--- src/rtl/seven_seg_scanner.sv ---
// Four-digit common-anode scan driver with per-slot dead time and frame-synchronous value updates.
// Define SEVEN_SEG_BLANK_EN to enable leading-zero blanking of digits 3..1.
module seven_seg_scanner #(
    parameter int REFRESH_DIV = 50000,
    parameter int DEAD_CYCLES = 16
) (
    input  logic        i_clk,
    input  logic        i_rst,
    input  logic [15:0] i_data,
    input  logic        i_load,
    output logic [15:0] o_digit_data,
    output logic [3:0]  o_an,
    output logic        o_pending,
    output logic        o_frame
);
    localparam int            CW      = (REFRESH_DIV > 1) ? $clog2(REFRESH_DIV) : 1;
    localparam logic [CW-1:0] CNT_MAX = CW'(REFRESH_DIV - 1);
    localparam logic [CW-1:0] DEAD    = CW'(DEAD_CYCLES);

    logic [CW-1:0] r_cnt;
    logic [1:0]    r_idx;
    logic [15:0]   r_disp;
    logic [15:0]   r_pend;
    logic          r_pend_v;
    logic [15:0]   r_digit;
    logic [3:0]    r_an;
    logic          r_frame;

    logic          w_slot_end;
    logic          w_wrap;
    logic [3:0]    w_nib;
    logic [3:0]    w_blank;

    assign w_slot_end = (r_cnt == CNT_MAX);
    assign w_wrap     = w_slot_end && (r_idx == 2'd3);
    assign w_nib      = r_disp[{r_idx, 2'b00} +: 4];

    // A digit blanks when it and every more-significant nibble are zero; digit 0 always shows.
    assign w_blank[0] = 1'b0;
    for (genvar k = 1; k < 4; k++) begin : g_blank
`ifdef SEVEN_SEG_BLANK_EN
        assign w_blank[k] = ~|r_disp[15:4*k];
`else
        assign w_blank[k] = 1'b0;
`endif
    end

    always_ff @(posedge i_clk or posedge i_rst) begin
        if (i_rst) begin
            r_cnt    <= '0;
            r_idx    <= 2'd0;
            r_disp   <= 16'h0000;
            r_pend   <= 16'h0000;
            r_pend_v <= 1'b0;
            r_digit  <= 16'h0000;
            r_an     <= 4'b1111;
            r_frame  <= 1'b0;
        end else begin
            if (w_slot_end) begin
                r_cnt <= '0;
                r_idx <= r_idx + 2'd1;
            end else begin
                r_cnt <= r_cnt + 1'b1;
            end

            // Outputs follow the pre-edge position so they change only on clock edges.
            r_an    <= (r_cnt < DEAD) ? 4'b1111 : ~(4'b0001 << r_idx);
            r_digit <= w_blank[r_idx] ? 16'h0010 : {12'h000, w_nib};
            r_frame <= w_wrap;

            if (w_wrap) begin
                if (i_load)
                    r_disp <= i_data;
                else if (r_pend_v)
                    r_disp <= r_pend;
                r_pend_v <= 1'b0;
            end else if (i_load) begin
                r_pend   <= i_data;
                r_pend_v <= 1'b1;
            end
        end
    end

    assign o_digit_data = r_digit;
    assign o_an         = r_an;
    assign o_pending    = r_pend_v;
    assign o_frame      = r_frame;
endmodule

--- config.mk ---
export PLATFORM = ihp-sg13g2
export DESIGN_NAME = seven_seg_scanner
export DESIGN_NICKNAME = d
export VERILOG_FILES = /design/src/rtl/seven_seg_scanner.sv
export SDC_FILE = /design/constraint.sdc
export NUM_CORES = 1
export LEC_CHECK = 0
export BUFFER_PORTS_ARGS = -buffer_cell sg13g2_buf_4
export CORE_ASPECT_RATIO = 2
export CORE_UTILIZATION = 57
export CTS_CLUSTER_DIAMETER = 200
export CTS_CLUSTER_SIZE = 6
export DETAILED_ROUTE_END_ITERATION = 12
export GPL_TIMING_DRIVEN = 0
export PLACE_DENSITY = 0.82
export SLEW_MARGIN = 30
export SYNTH_ARGS = -nofsm -noshare
export SYNTH_HDL_FRONTEND = slang
export SYNTH_SLANG_ARGS = --single-unit
--- constraint.sdc ---
create_clock -name i_clk -period 2.05 [get_ports i_clk]
set_clock_uncertainty 0.15 [all_clocks]
set_input_delay 0.205 -clock i_clk [delete_from_list [all_inputs] [get_ports i_clk]]
set_output_delay 0.205 -clock i_clk [all_outputs]
set_load 0.05 [all_outputs]
Word-level counts from Yosys, hierarchy flattened
Cells that the tools add are included. Widths: inputs -> output; s select.

Register bits: 61. Bits in latches: 0. RAM bits: 0. Bits in read-only memories: 0. Input port bits: 19. Logic and storage cells: 32. Memories kept: 0.

$add $sub $neg: 2. Multiply operators: 0. Div/mod/pow operators: 0. Order comparisons: 2. Equal/unequal tests: 2. Shift operators: 2. Multiplexer cells: 9. Bitwise operators: 2. Reduce and logical (&&, ||, !) cells: 5.

Operators by type and width (count): $mux 16 (3); $add 16x1->16 const B (1); $eq 16x16->1 const B (1); $lt 16x5->1 const B (1); $shiftx 16x5->4 (1); $mux 5 (1); $mux 4 (1); $not 4->4 (1); $reduce_and 2->1 (2); $reduce_bool 2->1 (2); $shl 1x2->4 const A (1); $lt 2x3->1 const B (1); $mux 1 (3); $add 2x1->2 const B (1); $bmux 1 s2 (1); $eq 2x2->1 const B (1); $logic_and 1x1->1 (1); $not 1->1 (1).

Logic depth before layout (Yosys ltp)
Word-level depth: 4. Mapped depth: 7. Mapped depth without buffers: 4.

Least setup slack after synthesis
OpenSTA, ideal clock, no wires.

Path type: register to register. Start point: register r_cnt[1]. End point: register r_pend[0]. Setup time: 0.122 ns. Data arrival time: 1.130 ns. Required time: 1.778 ns. Setup slack: 0.648 ns. Stages on the path, launching flop included: 8. Buffers on the path: 3. Cell sequence: dfrbpq_1 nand4_1 or3_1 buf_2 o21ai_1 buf_4 buf_8 mux2_1.

Word-level cells in the longest chain between the ends: 4.

Ends and longest elaborated chain: start: declaration (RTL line 20) `logic [CW-1:0] r_cnt;`; start signal: assignment (RTL line 63) `r_cnt <= r_cnt + 1'b1;`; $eq 16x16->1 (RTL line 34) `assign w_slot_end = (r_cnt == CNT_MAX);`; $logic_and 1x1->1 (RTL line 35) `assign w_wrap = w_slot_end && (r_idx == 2'd3);`; $not 1->1 (no source line); $reduce_and 2->1 (no source line); end signal: assignment (RTL line 78) `r_pend <= i_data;`; end: declaration (RTL line 23) `logic [15:0] r_pend;`.

No other way between the ends. A chain may end at the register's enable or synchronous reset.

Final worst setup path
Start point: register r_idx[0]. End point: register r_pend[4].

Word-level cells in the longest chain between the ends: 4.

Ends and longest elaborated chain: start: declaration (RTL line 21) `logic [1:0] r_idx;`; start signal: assignment (RTL line 61) `r_idx <= r_idx + 2'd1;`; $eq 2x2->1 (RTL line 35); $logic_and 1x1->1 (RTL line 35); $not 1->1 (no source line); $reduce_and 2->1 (no source line).

No other way between the ends.

==> impl_metrics.tcl <==
set metrics [dict create \
    status "finished, violations left" \
    violations "fanout limit" \
    drtAntennaViolNets 0 \
    critPathMaxFanout 8 \
    r2r_setup_slack_ns 0.18 \
    setup_violations 0 \
    n_tap_cell 0 \
    cts_resized 0 \
    antenna_found_initial 0 \
    wl_mm 9.18 \
    route.detailed.drc 0 \
    drt-wirelength-per-cell_um 24.9 \
    core_area_mm2 0.00883 \
    cpPeakStageDelay_ns 0.25 \
    slowest_stage "nand4_1" \
    synth-simple-area-share 0.179 \
    finalMaxSlewViolations 0 \
    cp-start-kind "register" \
    power_density_mw_per_mm2 402 \
    period_share 0.914 \
    power_frac_seq 0.595 \
    die_area_mm2 0.0173 \
    setup_ws_ns 0.176 \
    tightest_slew_ns 0.309 \
    num_antenna_cells 0 \
    synth_compound_area_frac 0.0511 \
    dieWidth_um 102 \
    postCtsSetupBuffers 0 \
    crit_chain "buf_1 -> buf_1 -> nand4_1 -> o21ai_1 -> buf_4 -> buf_8 -> buf_1 -> mux2_1" \
    cp_data_arrival_time_ns 1.93 \
    synth_area_leaders "dfrbpq_1 57%, nand4_1 7.2%, mux2_1 5.6%" \
    rows 35 \
    cp-end-kind "register" \
    placed_area_mm2 0.00581 \
    place_ws_ns 0.206 \
    insertion_delay_ns 0.33 \
    min_path_type "input pin to register" \
    netlist.area_leader.share 0.571 \
    grt_pass1_wl_mm 15.1 \
    p_int_mw 2.20 \
    io_buffers 28 \
    combPwrFrac 0.053 \
    max_slew_margin 0.877 \
    hold_viol_final 0 \
    r2r_start "r_idx[0]$_DFFE_PP0P_" \
    muxShareOfSynthArea 0.0860 \
    clock.fmax_mhz 534 \
    drt_iter0_drc 192 \
    hold_path_end "r_disp[5]$_DFFE_PP0P_" \
    syn_avg_cell_area_um2 19.2 \
    grt_start_max_net_pins 17 \
    cts.sinks 60 \
    drive_above_1_share 0.136 \
    route.metal3.wl_mm 3.38 \
    ys.flop_type "dfrbpq_1" \
    drt_pass1_iterations 4 \
    fill_cells 378 \
    wl_metal4_um 594 \
    numCtsBuffers 17 \
    p_clk_frac 0.352 \
    num-nets-final 385 \
    cts_hold_buf 16 \
    rsz0062_at_grt "no" \
    crit_path_frequent_cell "buf_1" \
    gp_congestion 0.481 \
    die_y_um 169 \
    final_area_mm2 0.00648 \
    drt-metal2-wl_mm 5.20 \
    switching_share 0.156 \
    cts.clk_slew.worst_paths_ns 0.03 \
    p_switching_mw 0.405 \
    cap_violations 0 \
    synth.distinct_cells 30 \
    holdCritStartpoint "i_load" \
    required_ns 2.11 \
    drv_fanout 1 \
    grt_util_all_layers 0.0811 \
    path_class "register to register" \
    tns_ns 0 \
    yosys_warnings 1 \
    cts-root-buf "buf_4" \
    synth_comb_area_leader "simple AND/OR/NAND/NOR gates" \
    htree_levels 4 \
    peakVddDrop_mv 5.74 \
    dp_hpwl_mm 6.76 \
    hold_depth 4 \
    r2r-end "r_pend[4]$_DFFE_PP0P_" \
    leakage_nw 193 \
    start_util 0.583 \
    synth-seq-area-share 0.571 \
    avgViaCountPerCell 6.20 \
    clk_path_buf_depth 2 \
    yosys.area.top_type "dfrbpq_1" \
    ys_ff_latch 60 \
    utilization 0.734 \
    area_growth_pct 26.0 \
    synth-xor-area-share 0.0423 \
    pin_count 41 \
    synth_area_mm2 0.00515 \
    vias 2281 \
    reg2regPathDepth 8 \
    overflow 0 \
    cts_tree "done" \
    fin_crit_ns 1.87 \
    grt_pass1_vias 2323 \
    postSynthCellCount 268 \
]
-- worst max-delay path by stage --
stage,startpoint,end,cells past startpoint
6_report,r_idx[0]$_DFFE_PP0P_,r_pend[4]$_DFFE_PP0P_,8
4_1_cts,r_idx[0]$_DFFE_PP0P_,r_pend[4]$_DFFE_PP0P_,8
3_3_place_gp,i_rst,r_pend[13]$_DFFE_PP0P_,2
3_5_place_dp,r_idx[0]$_DFFE_PP0P_,r_pend[4]$_DFFE_PP0P_,8
5_1_grt,r_idx[0]$_DFFE_PP0P_,r_pend[4]$_DFFE_PP0P_,8
2_1_floorplan,i_rst,o_an[0]$_DFF_PP1_,1
-- worst max-delay path, delay by kind of cell, from the launching register on --
family	cells	cell delay, ns
simple gates	1	0.25
buf+inv	5	0.79
compound gates	1	0.16
flops	1	0.17
mux	1	0.22
-- power groups by stage --
stage	sequential, mW	combinational, mW	clock [mW]
CTS	1.55	0.134	0.930
global route	1.55	0.148	0.979
finish	1.55	0.137	0.916
detailed placement	1.56	0.114	0
global placement	1.57	0.106	0
floorplan	1.56	0.0748	0
-- through the flow --
stage               std cells  power (mW)  hold WS [ns]
floorplan                 279        1.64         0.117
global placement          307        1.67         0.132
detailed placement        331        1.68         0.133
CTS                       368        2.61        0.0536
global route              368        2.68        0.0662
finish                    368        2.60        0.0636
-- cell type report --
cell class                      instances  area [µm²]  area share
Timing Repair Buffer                   68         842       0.130
Clock inverter                          4        21.8     0.00336
Tie cell                               12        87.1      0.0134
Inverter                               23         125      0.0193
Buffer                                 28         229      0.0353
Multi-Input combinational cell        156        1850       0.285
Sequential cell                        60        2940       0.454
Clock buffer                           17         392      0.0605
-- cell usage in the layout, fill, tap and decap left out, drive strengths merged, types with 6 or more instances in the layout --
cell type / instances
dlygate4sd3: 16
a22oi: 6
tielo: 12
o21ai: 17
nand2: 17
buf: 97
mux2: 16
inv: 27
nand3: 10
nor2: 11
nand4: 34
xnor2: 11
dfrbpq: 60
-- per-layer routing --
layer / up-vias / GRT usage / part of all wire
Metal4: 2 / 0.00288 / 0.065
Metal1: 1179 / - / -
Metal3: 98 / 0.0976 / 0.37
Metal2: 1002 / 0.247 / 0.57
Metal5: - / 0 / 0.00011
-- flip-flops by register name, indices dropped and copies added, names as in the netlist --
| signal | cells |
|---|---|
| o_an | 4 |
| o_pending | 1 |
| r_disp | 16 |
| r_cnt | 16 |
| r_pend | 16 |
| o_digit_data | 4 |
| o_frame | 1 |
| r_idx | 2 |
-- kinds of logic after synthesis --
logic type | count (synthesis)
AOI/OAI and AO/OA | 27
xor gates and xnor gates | 15
other | 1
and+or+nand+nor | 94
muxes | 20
DFF | 60
buffers and inverters | 51
-- cell usage after synthesis, types with 4 or more instances --
cell type  instances
nand2_1           17
nor2_1            11
nand4_1           34
mux4_1             4
a22oi_1            6
buf_1             25
o21ai_1           17
dfrbpq_1          60
xnor2_1           11
inv_1             23
mux2_1            16
nand3_1           10
xor2_1             4
Power figures use the tool's default switching activity.
